--- config.mk ---
export PLATFORM = ihp-sg13g2
export DESIGN_NAME = protobuf_varint_encoder_flat
export DESIGN_NICKNAME = d
export VERILOG_FILES = /design/src/rtl/protobuf_varint_encoder_pkg.sv /design/src/rtl/protobuf_varint_encoder_if.sv /design/src/rtl/protobuf_zigzag.sv /design/src/rtl/protobuf_varint_encoder.sv /design/src/flat_wrapper.sv
export SDC_FILE = /design/constraint.sdc
export NUM_CORES = 1
export LEC_CHECK = 0
export ABC_CLOCK_PERIOD_IN_PS = 1500
export BUFFER_PORTS_ARGS = -buffer_cell sg13g2_buf_2
export CAP_MARGIN = 10
export CORE_MARGIN = 20
export CORE_UTILIZATION = 40
export DETAILED_ROUTE_END_ITERATION = 8
export SLEW_MARGIN = 10
export SYNTH_ARGS = -nofsm -noshare
export SYNTH_HDL_FRONTEND = slang
export SYNTH_SLANG_ARGS = --single-unit
export TNS_END_PERCENT = 5
--- constraint.sdc ---
create_clock -name clock_clk -period 1.5 [get_ports clock_clk]
set_input_delay 0.3 -clock clock_clk [delete_from_list [all_inputs] [get_ports clock_clk]]
set_output_delay 0.3 -clock clock_clk [all_outputs]
set_load 0.01 [all_outputs]
--- src/rtl/protobuf_varint_encoder_pkg.sv ---
// Shared protobuf encoding constants and types used by the varint encoder/decoder stages.
package protobuf_pkg;

  localparam int unsigned VARINT_MAX_BYTES_32 = 5;
  localparam int unsigned VARINT_MAX_BYTES_64 = 10;

  // Protobuf wire types
  localparam logic [2:0] VARINT = 3'd0;
  localparam logic [2:0] I64    = 3'd1;
  localparam logic [2:0] LEN    = 3'd2;
  localparam logic [2:0] I32    = 3'd5;

  typedef enum logic {
    IDLE,
    EMIT
  } enc_state_e;

endpackage

--- src/rtl/protobuf_varint_encoder_if.sv ---
// Value-in / byte-out handshake bundle of the varint encoder.
interface protobuf_varint_encoder_if;
  logic        in_valid;
  logic        in_ready;
  logic [63:0] in_data;
  logic        in_is64;
  logic        in_zigzag;
  logic        out_valid;
  logic        out_ready;
  logic [7:0]  out_data;
  logic        out_last;

  modport master (
    output in_valid, in_data, in_is64, in_zigzag, out_ready,
    input  in_ready, out_valid, out_data, out_last
  );

  modport slave (
    input  in_valid, in_data, in_is64, in_zigzag, out_ready,
    output in_ready, out_valid, out_data, out_last
  );
endinterface

--- src/rtl/protobuf_zigzag.sv ---
// Combinational ZigZag mapping for sint32/sint64: (d << 1) ^ sign-fill.
module protobuf_zigzag #(
  parameter int unsigned Width = 64
) (
  input  logic [Width-1:0] in_data,
  output logic [Width-1:0] out_data
);

  assign out_data = {in_data[Width-2:0], 1'b0} ^ {Width{in_data[Width-1]}};

endmodule

--- src/rtl/protobuf_varint_encoder.sv ---
// Streaming base-128 varint encoder: one value in, one byte per cycle out, with
// optional ZigZag mapping and wrapping value/byte status counters.
module protobuf_varint_encoder
  import protobuf_pkg::*;
#(
  parameter int unsigned COUNT_W = 32
) (
  input  logic                  clock_clk,
  input  logic                  reset_reset,
  protobuf_varint_encoder_if.slave bus,
  output logic [COUNT_W-1:0]    value_count,
  output logic [COUNT_W-1:0]    byte_count
);

  enc_state_e state_q, state_d;
  logic [63:0] sr_q, sr_d;
  logic [COUNT_W-1:0] value_count_q, byte_count_q;

  logic [31:0] zz32;
  logic [63:0] zz64;
  logic [63:0] load_val;
  logic        more;
  logic        fire;
  logic        accept;

  protobuf_zigzag #(.Width(32)) u_zigzag32 (
    .in_data  (bus.in_data[31:0]),
    .out_data (zz32)
  );

  protobuf_zigzag #(.Width(64)) u_zigzag64 (
    .in_data  (bus.in_data),
    .out_data (zz64)
  );

  // 32-bit values are zero-extended so negative int32 stays at 5 bytes.
  always_comb begin
    load_val = 64'd0;
    unique case ({bus.in_is64, bus.in_zigzag})
      2'b00:   load_val = {32'd0, bus.in_data[31:0]};
      2'b01:   load_val = {32'd0, zz32};
      2'b10:   load_val = bus.in_data;
      2'b11:   load_val = zz64;
      default: load_val = 64'd0;
    endcase
  end

  assign more = |sr_q[63:7];

  // Output / handshake decode
  always_comb begin
    bus.out_valid = (state_q == EMIT);
    bus.out_data  = bus.out_valid ? {more, sr_q[6:0]} : 8'd0;
    bus.out_last  = bus.out_valid & ~more;
    fire          = bus.out_valid & bus.out_ready;
    bus.in_ready  = (state_q == IDLE) | (fire & bus.out_last);
    accept        = bus.in_valid & bus.in_ready;
  end

  // Next state: a value accepted on the last byte keeps the FSM in EMIT
  always_comb begin
    state_d = state_q;
    unique case (state_q)
      IDLE: if (accept) state_d = EMIT;
      EMIT: begin
        if (accept) begin
          state_d = EMIT;
        end else if (fire && !more) begin
          state_d = IDLE;
        end
      end
      default: state_d = IDLE;
    endcase
  end

  always_comb begin
    sr_d = sr_q;
    if (fire && more) begin
      sr_d = sr_q >> 7;
    end
    if (accept) begin
      sr_d = load_val;
    end
  end

  always_ff @(posedge clock_clk) begin
    if (reset_reset) begin
      state_q <= IDLE;
    end else begin
      state_q <= state_d;
    end
  end

  always_ff @(posedge clock_clk) begin
    if (reset_reset) begin
      sr_q          <= 64'd0;
      value_count_q <= '0;
      byte_count_q  <= '0;
    end else begin
      sr_q <= sr_d;
      if (fire) begin
        byte_count_q <= byte_count_q + 1'b1;
        if (!more) begin
          value_count_q <= value_count_q + 1'b1;
        end
      end
    end
  end

  assign value_count = value_count_q;
  assign byte_count  = byte_count_q;

endmodule

--- src/flat_wrapper.sv ---
// flat-port wrapper written by rule: the top's interface ports become plain ports
module protobuf_varint_encoder_flat import protobuf_pkg::*;
#(
  parameter int unsigned COUNT_W = 32
)
  (clock_clk, reset_reset, value_count, byte_count, bus_in_valid, bus_in_data, bus_in_is64, bus_in_zigzag, bus_out_ready, bus_in_ready, bus_out_valid, bus_out_data, bus_out_last);
  protobuf_varint_encoder_if bus_i ();
  input  logic clock_clk;
  input  logic reset_reset;
  output logic [COUNT_W-1:0] value_count;
  output logic [COUNT_W-1:0] byte_count;
  input wire logic [$bits(bus_i.in_valid)-1:0] bus_in_valid;
  input wire logic [$bits(bus_i.in_data)-1:0] bus_in_data;
  input wire logic [$bits(bus_i.in_is64)-1:0] bus_in_is64;
  input wire logic [$bits(bus_i.in_zigzag)-1:0] bus_in_zigzag;
  input wire logic [$bits(bus_i.out_ready)-1:0] bus_out_ready;
  output wire logic [$bits(bus_i.in_ready)-1:0] bus_in_ready;
  output wire logic [$bits(bus_i.out_valid)-1:0] bus_out_valid;
  output wire logic [$bits(bus_i.out_data)-1:0] bus_out_data;
  output wire logic [$bits(bus_i.out_last)-1:0] bus_out_last;
  assign bus_i.in_valid = bus_in_valid;
  assign bus_i.in_data = bus_in_data;
  assign bus_i.in_is64 = bus_in_is64;
  assign bus_i.in_zigzag = bus_in_zigzag;
  assign bus_i.out_ready = bus_out_ready;
  assign bus_in_ready = bus_i.in_ready;
  assign bus_out_valid = bus_i.out_valid;
  assign bus_out_data = bus_i.out_data;
  assign bus_out_last = bus_i.out_last;
  protobuf_varint_encoder #(.COUNT_W(COUNT_W)) u_core (.clock_clk(clock_clk), .reset_reset(reset_reset), .bus(bus_i), .value_count(value_count), .byte_count(byte_count));
endmodule
==> results.md, run 1 <==
- Run status: complete, but fails checks
- Violated checks: max-fanout violations, negative setup slack
- CTS Buffer Depth: 3
- # port buffers: 144
- Area fraction of the dominant cell type after synthesis: 0.390
- Max-cap violations: 0
- Library cells used by synthesis: 34
- Number of clock sinks: 129
- Synthesis-to-layout area growth: 32.3%
- Global placement routability congestion: 0.528
- DP Wirelength: 30.2 mm
- Num rows: 52
- Number of max-fanout violations in the final report: 1
- Clock-pin slew on the worst setup and hold paths: 0.02 ns
- Reg2Reg Depth: 13
- Worst Setup SP: u_core.sr_q[33]
- Via count of the first global-routing pass: 9004
- Die Height: 241 um
- Critical Path Start Type: flop
- Number of buffers inserted for hold repair after clock tree synthesis: 0
- Number of DRC violations after detailed-routing iteration 0: 514
- Shortest clock period the worst path allows after layout: 1.88 ns
- Sequential share of the synthesized area: 0.390
- Worst min path class: in -> reg
- Clock tree root buffer cell: sg13g2_buf_8
- Required time at the worst-slack endpoint: 1.20 ns
- Layout cell share with drive strength beyond 1: 0.211
- CTS H-Tree Depth: 5
- Non-filler instance count after layout: 1534
- Reg-to-reg critical path endpoint: u_core.sr_q[7]
- Starting density of the core: 0.410
- Top-count cell post-synth: sg13g2_dfrbpq_1
- Placed Cells incl. Taps: 1463
- Fin Clk Skew: 0.00628 ns
- Cells taking the most area after synthesis: sg13g2_dfrbpq_1 (39%), sg13g2_a221oi_1 (5.2%), sg13g2_mux2_1 (4.8%)
- Detail-routed net length per standard cell: 25.2 um
- Setup violation total in the final timing report: 89
- Sum Neg Setup Slack: -10.04 ns
- Total I/O pin count: 145
- Tightest slew margin relative to the limit: 0.903
- Detailed Route WL: 38.7 mm
- Post-layout util: 0.543
- Cell taking the most area after synthesis: sg13g2_dfrbpq_1
- Total DRC errors in the routed layout: 0
- VDD IR-drop max: 0.0174 V
- Pre-Repair DR Iteration Count: 5
- CTS tree: done
- P_leak: 1260 nW
- Overall via count from detail_route: 8783
- Number of inserted diodes: 0
- Final worst-path setup slack: -0.376 ns
- Dominant register cell in the synthesized netlist: sg13g2_dfrbpq_1
- Core outline area: 0.0395 mm2
- Synthesis Warnings: 1
- Power per standard cell area: 489 mW/mm2
- Die width: 241 um
- Least-Margin Pin Slew: 0.244 ns
- Slew Viols, Final: 0
- Synthesized area: 0.0162 mm2
- Gr usage total: 0.0873
- Mean area per synthesized cell: 15.1 um2
- Worst-skew pair later-pin latency: 0.36 ns
- Number of buffers created by CTS: 49
- Taps Inserted: 0
- Ratio of routed vias to standard cells: 5.73
- Cells after synthesis: 1074
- Crit path to: bus_in_ready
- Endpoint arrival time on the critical path: 1.58 ns
- Worst hold slack across all endpoints: 0.217 ns
- Total overflow reported by the global router: 0
- CP endpoint kind: output pin
- Unrepaired setup endpoints after global routing: true
- Post-route clock period utilization: 1.25
- Final layout net count: 1605
- Startpoint of the lowest-slack register-to-register path: u_core.sr_q[33]
- Worst-path fanout max: 2
- Maximum number of pins on one net before global-route repair: 17
- Area enclosed by the die boundary: 0.0582 mm2
- Antenna violations before repair: 0
- Class of the most critical setup path: reg -> out
- Final hold viol count: 0
- Global-route wire length before repair: 59.9 mm
- Count of state elements after synthesis: 129
- Ranking of synthesized cells by instance count: sg13g2_dfrbpq_1 (129), sg13g2_nor2_1 (95), sg13g2_o21ai_1 (85), sg13g2_a21oi_1 (81), sg13g2_buf_1 (65)
- Highest Clock Rate: 533 MHz
- Final ANT Viol Nets: 0
- Slack of the worst reg-to-reg path: -0.22 ns
area by class of cell:
cell class	count	area [um2]
clock buffers	49	1500
clock inverters	1	5.44
fillers	2259	18100
inverters	45	245
multi-input cells	790	8670
flip-flops and latches	129	6330
tie cells	129	936
repair buffers	391	3760
state kept, by name, indices dropped and copies added (netlist names):
signal / cells
u_core.bus.out_valid: 1
u_core.byte_count: 32
u_core.sr_q: 64
u_core.value_count: 32
cell families (layout without fill, tap and decap cells):
| family | after synthesis | after routing | synth area share |
|---|---|---|---|
| compound gates | 227 | 227 | 0.147 |
| xor+xnor | 86 | 86 | 0.0770 |
| buf+inv | 154 | 486 | 0.0867 |
| flops | 129 | 129 | 0.390 |
| mux | 43 | 43 | 0.0481 |
| other cells | 1 | 129 | 0.000448 |
| simple gates | 434 | 434 | 0.251 |
metrics by stage:
| step | setup slack [ns] | area, um2 | power, mW |
|---|---|---|---|
| after CTS | -0.386 | 21400 | 10.5 |
| after global routing | -0.485 | 21500 | 10.8 |
| after global placement | -0.0892 | 19400 | 6.01 |
| after floorplan | 0.00159 | 17200 | 5.61 |
| final | -0.376 | 21500 | 10.5 |
| after detailed placement | -0.138 | 19400 | 6.03 |
how the worst min path moves through the flow:
stage | startpoint | end | depth (start not counted)
2_1_floorplan | u_core.sr_q[32] | u_core.sr_q[25] | 2
3_3_place_gp | u_core.byte_count[31] | u_core.byte_count[31] | 2
6_report | bus_in_data[1] | u_core.sr_q[1] | 4
4_1_cts | bus_in_data[1] | u_core.sr_q[1] | 4
5_1_grt | bus_in_data[1] | u_core.sr_q[1] | 4
3_5_place_dp | u_core.byte_count[31] | u_core.byte_count[31] | 2
placed cells by master (no fill, tap or decap), types with 48 or more instances in the layout:
cell / instances
sg13g2_a21oi_1: 81
sg13g2_a221oi_1: 58
sg13g2_buf_1: 165
sg13g2_buf_2: 187
sg13g2_buf_8: 63
sg13g2_dfrbpq_1: 122
sg13g2_nand2_1: 62
sg13g2_nand3_1: 48
sg13g2_nor2_1: 95
sg13g2_o21ai_1: 85
sg13g2_tiehi: 129
sg13g2_xor2_1: 48
timing repair:
item / CTS / global route
endpoints found under the setup margin: 91 / 117
pin swaps: 50 / 21
setup buffers: 23 / 1
gates resized for setup: 53 / 17
endpoints found under the hold margin: 0 / 0
power breakdown:
part / internal, mW / total, mW / switching [mW]
clock network: 3.16 / 4.44 / 1.28
logic: 0.500 / 1.13 / 0.626
registers: 4.85 / 4.92 / 0.0693
per-layer routing:
layer | share of wire | routed length (um) | track usage
Metal2 | 0.52 | 20100 | 0.211
Metal3 | 0.45 | 17400 | 0.143
Metal4 | 0.030 | 1150 | 0.00293
Metal5 | 0.0022 | 84 | 0
worst max-delay path: stages, from the launching register on:
cell and delay (ns):
sg13g2_dfrbpq_2 0.18, sg13g2_nor4_2 0.18, sg13g2_buf_2 0.13, sg13g2_and3_2 0.16, sg13g2_nand4_1 0.13, sg13g2_buf_4 0.12, sg13g2_o21ai_1 0.17, sg13g2_buf_2 0.14
Power figures use the tool's default switching activity.
==> inputs of run 2 (changes only) <==
--- a/config.mk
+++ b/config.mk
@@ -5,11 +5,11 @@
 export SDC_FILE = /design/constraint.sdc
 export NUM_CORES = 1
 export LEC_CHECK = 0
-export ABC_CLOCK_PERIOD_IN_PS = 1500
+export ABC_CLOCK_PERIOD_IN_PS = 2300
 export BUFFER_PORTS_ARGS = -buffer_cell sg13g2_buf_2
 export CAP_MARGIN = 10
 export CORE_MARGIN = 20
-export CORE_UTILIZATION = 40
+export CORE_UTILIZATION = 35
 export DETAILED_ROUTE_END_ITERATION = 8
 export SLEW_MARGIN = 10
 export SYNTH_ARGS = -nofsm -noshare
==> constraint.sdc (replaced) <==
create_clock -name clock_clk -period 2.3 [get_ports clock_clk]
set_input_delay 0.46 -clock clock_clk [delete_from_list [all_inputs] [get_ports clock_clk]]
set_output_delay 0.46 -clock clock_clk [all_outputs]
set_load 0.01 [all_outputs]
==> run 2 against run 1 <==
Compared with the run above: the run ends with max-fanout violations unresolved; largest cell class unchanged; routed wire length decreased by 1.6%; first-iteration DRC count decreased by 41%; sequential share of layout area increased by 2.4 points; cell area decreased by 7.7%; worst hold slack improved by 0.089 ns; clock power decreased by 34%; core utilization decreased by 11 points; setup slack improved by 0.56 ns.
==> results.md, run 2 (synthesized netlist as in run 1, its figures left out) <==
- Run status: complete, but fails checks
- Violated checks: max-fanout violations
- Least-Margin Pin Slew: 0.410 ns (+0.166 ns)
- Clock share of power: 0.432 (+0.009)
- Worst hold slack across all endpoints: 0.306 ns (+0.0892 ns)
- Via count of the first global-routing pass: 8572 (-4.8%)
- Total DRC errors in the routed layout: 0 (unchanged)
- Core outline area: 0.0455 mm2 (+15%)
- Clock tree root buffer cell: sg13g2_buf_8
- Number of buffers inserted for hold repair after clock tree synthesis: 0 (unchanged)
- Area taken by multi-input logic gates: 0.00848 mm2 (-2.2%)
- Placed Cells incl. Taps: 1372 (-6.2%)
- Number of inserted diodes: 0 (unchanged)
- Taps Inserted: 0 (unchanged)
- Detailed Route WL: 38.1 mm (-1.6%)
- Layout cell share with drive strength beyond 1: 0.152 (-0.0589)
- Overall via count from detail_route: 8415 (-4.2%)
- Max-cap violations: 0 (unchanged)
- Synthesis-to-layout area growth: 22.2%
- Clock-pin slew on the worst setup and hold paths: 0.02 ns (about the same)
- CTS tree: done
- Area enclosed by the die boundary: 0.0651 mm2 (+12%)
- DP Wirelength: 29.9 mm (-0.88%)
- Unrepaired setup endpoints after global routing: false
- FILL cells: 2828 (+25%)
- Most common library cell in the layout ignoring fill and taps: sg13g2_buf_2
- Tightest slew margin relative to the limit: 0.836 (-0.0664)
- Reported net switching power: 1.31 mW (-34%)
- Worst hold path depth: 2 (-2)
- Fin Clk Skew: 0.00860 ns (+0.00232 ns)
- # port buffers: 144 (unchanged)
- CTS Buffer Depth: 3 (unchanged)
- Worst-case hold path end point: u_core.byte_count[25]
- Worst-path fanout max: 6 (+4)
- Storage element area: 0.00632 mm2 (-0.20%)
- Critical Path Start Type: flop
- Maximum number of pins on one net before global-route repair: 17 (unchanged)
- Reg2Reg Depth: 8 (-5)
- Reg-to-reg critical path endpoint: u_core.sr_q[29]
- CTS H-Tree Depth: 5 (unchanged)
- Power per standard cell area: 342 mW/mm2 (-30%)
- Total power draw: 6.78 mW (-35%)
- P_leak: 1710 nW (+35%)
- Logic pwr share: 0.094 (-0.013)
- Worst-skew pair later-pin latency: 0.37 ns (about the same)
- Portion of total power attributed to sequential cells: 0.474 (+0.005)
- Number of buffers created by CTS: 49 (unchanged)
- Post-route clock period utilization: 0.921
- Die Height: 255 um (+5.8%)
- Beginning of the worst hold path: reset_reset
- Largest register FFs: 64 (unchanged)
- Number of max-fanout violations in the final report: 1 (unchanged)
- Endpoint arrival time on the critical path: 1.66 ns (+0.08 ns)
- Starting density of the core: 0.356 (-0.0540)
- Worst min path class: in -> reg
- Detail-routed net length per standard cell: 26.8 um (+6.0%)
- Slew Viols, Final: 0 (unchanged)
- Die width: 255 um (+5.8%)
- VDD IR-drop max: 0.00538 V (-69%)
- Sum Neg Setup Slack: 0 ns (+10.04 ns)
- Ratio of routed vias to standard cells: 5.91 (+3.2%)
- Num rows: 56 (+7.7%)
- Class of the most critical setup path: reg -> out
- Final ANT Viol Nets: 0 (unchanged)
- Largest register by flop count: u_core.sr_q
- Non-filler instance count after layout: 1424 (-7.2%)
- Total overflow reported by the global router: 0 (unchanged)
- Setup violation total in the final timing report: 0 (-100%)
- Global placement routability congestion: 0.526 (-0.30%)
- Gr usage total: 0.0760 (-0.0113)
- Final hold viol count: 0 (unchanged)
- Switching fraction of total power: 0.193 (+0.00400)
- Global-route wire length before repair: 57.7 mm (-3.7%)
- Commonest cells after routing, fill and taps aside: sg13g2_buf_2 (149), sg13g2_buf_1 (131), sg13g2_dfrbpq_1 (129), sg13g2_tiehi (129), sg13g2_nor2_1 (95)
- Final layout net count: 1495 (-6.9%)
- Cell-internal power: 5.48 mW (-36%)
- Antenna violations before repair: 0 (unchanged)
- Startpoint of the lowest-slack register-to-register path: u_core.sr_q[59]
- Number of clock sinks: 129 (unchanged)
- CP endpoint kind: output pin
- Pre-Repair DR Iteration Count: 4 (-1)
- Slack of the worst reg-to-reg path: 0.44 ns (+0.66 ns)
- Shortest clock period the worst path allows after layout: 2.12 ns
- Number of DRC violations after detailed-routing iteration 0: 302 (-41%)
- Post-CTS Resized: 0 (-100%)
- Total I/O pin count: 145 (unchanged)
- Required time at the worst-slack endpoint: 1.84 ns (+0.64 ns)
- Highest Clock Rate: 472 MHz
-- run 2: per-layer routing --
metal,wire length (um),track usage
Metal4,678,0.000200
Metal3,17800,0.128
Metal2,19700,0.182
Metal5,8,0
-- run 2: worst max path at each step --
stage	startpoint	endpoint	slack (ns)	cells past startpoint
floorplan	u_core.sr_q[24]	bus_out_last	0.63	9
global placement	bus_out_ready	u_core.byte_count[28]	0.38	7
detailed placement	bus_out_ready	u_core.byte_count[31]	0.31	7
CTS	u_core.sr_q[58]	bus_in_ready	0.02	5
global route	u_core.sr_q[58]	bus_out_last	0.07	5
finish	u_core.sr_q[59]	bus_out_last	0.18	5
-- run 2: timing repair --
item                                   4_1_cts  5_1_grt
setup endpoints to repair                    0        2
setup buffers                                0        2
endpoints found under the hold margin        0        0
-- run 2: per-stage QoR --
stage               area [um2]  setup slack, ns   util
global route             19800           0.0685  0.435
CTS                      19800           0.0215  0.435
detailed placement       18300            0.311  0.402
global placement         18300            0.378  0.402
floorplan                17100            0.631      -
finish                   19800            0.181  0.435
-- run 2: power by group through the flow --
stage | logic, mW | registers [mW] | clock network [mW]
after floorplan | 0.437 | 3.22 | 0
after global placement | 0.612 | 3.24 | 0
after detailed placement | 0.628 | 3.24 | 0
after CTS | 0.632 | 3.22 | 2.95
after global routing | 0.708 | 3.22 | 3.06
final | 0.635 | 3.22 | 2.93
-- run 2: final cells by class --
cell class,count,area share
tie cells,129,0.0473
clock buffers,49,0.0759
clock inverters,1,0.000275
inverters,45,0.0124
multi-input cells,790,0.428
repair buffers,281,0.117
flip-flops and latches,129,0.319
-- run 2: worst max-delay path, cell delays in order (launching register included) --
cell             delay, ns
sg13g2_dfrbpq_1       0.19
sg13g2_nor4_2         0.23
sg13g2_and4_1         0.30
sg13g2_and4_1         0.29
sg13g2_and2_1         0.17
sg13g2_buf_2          0.11
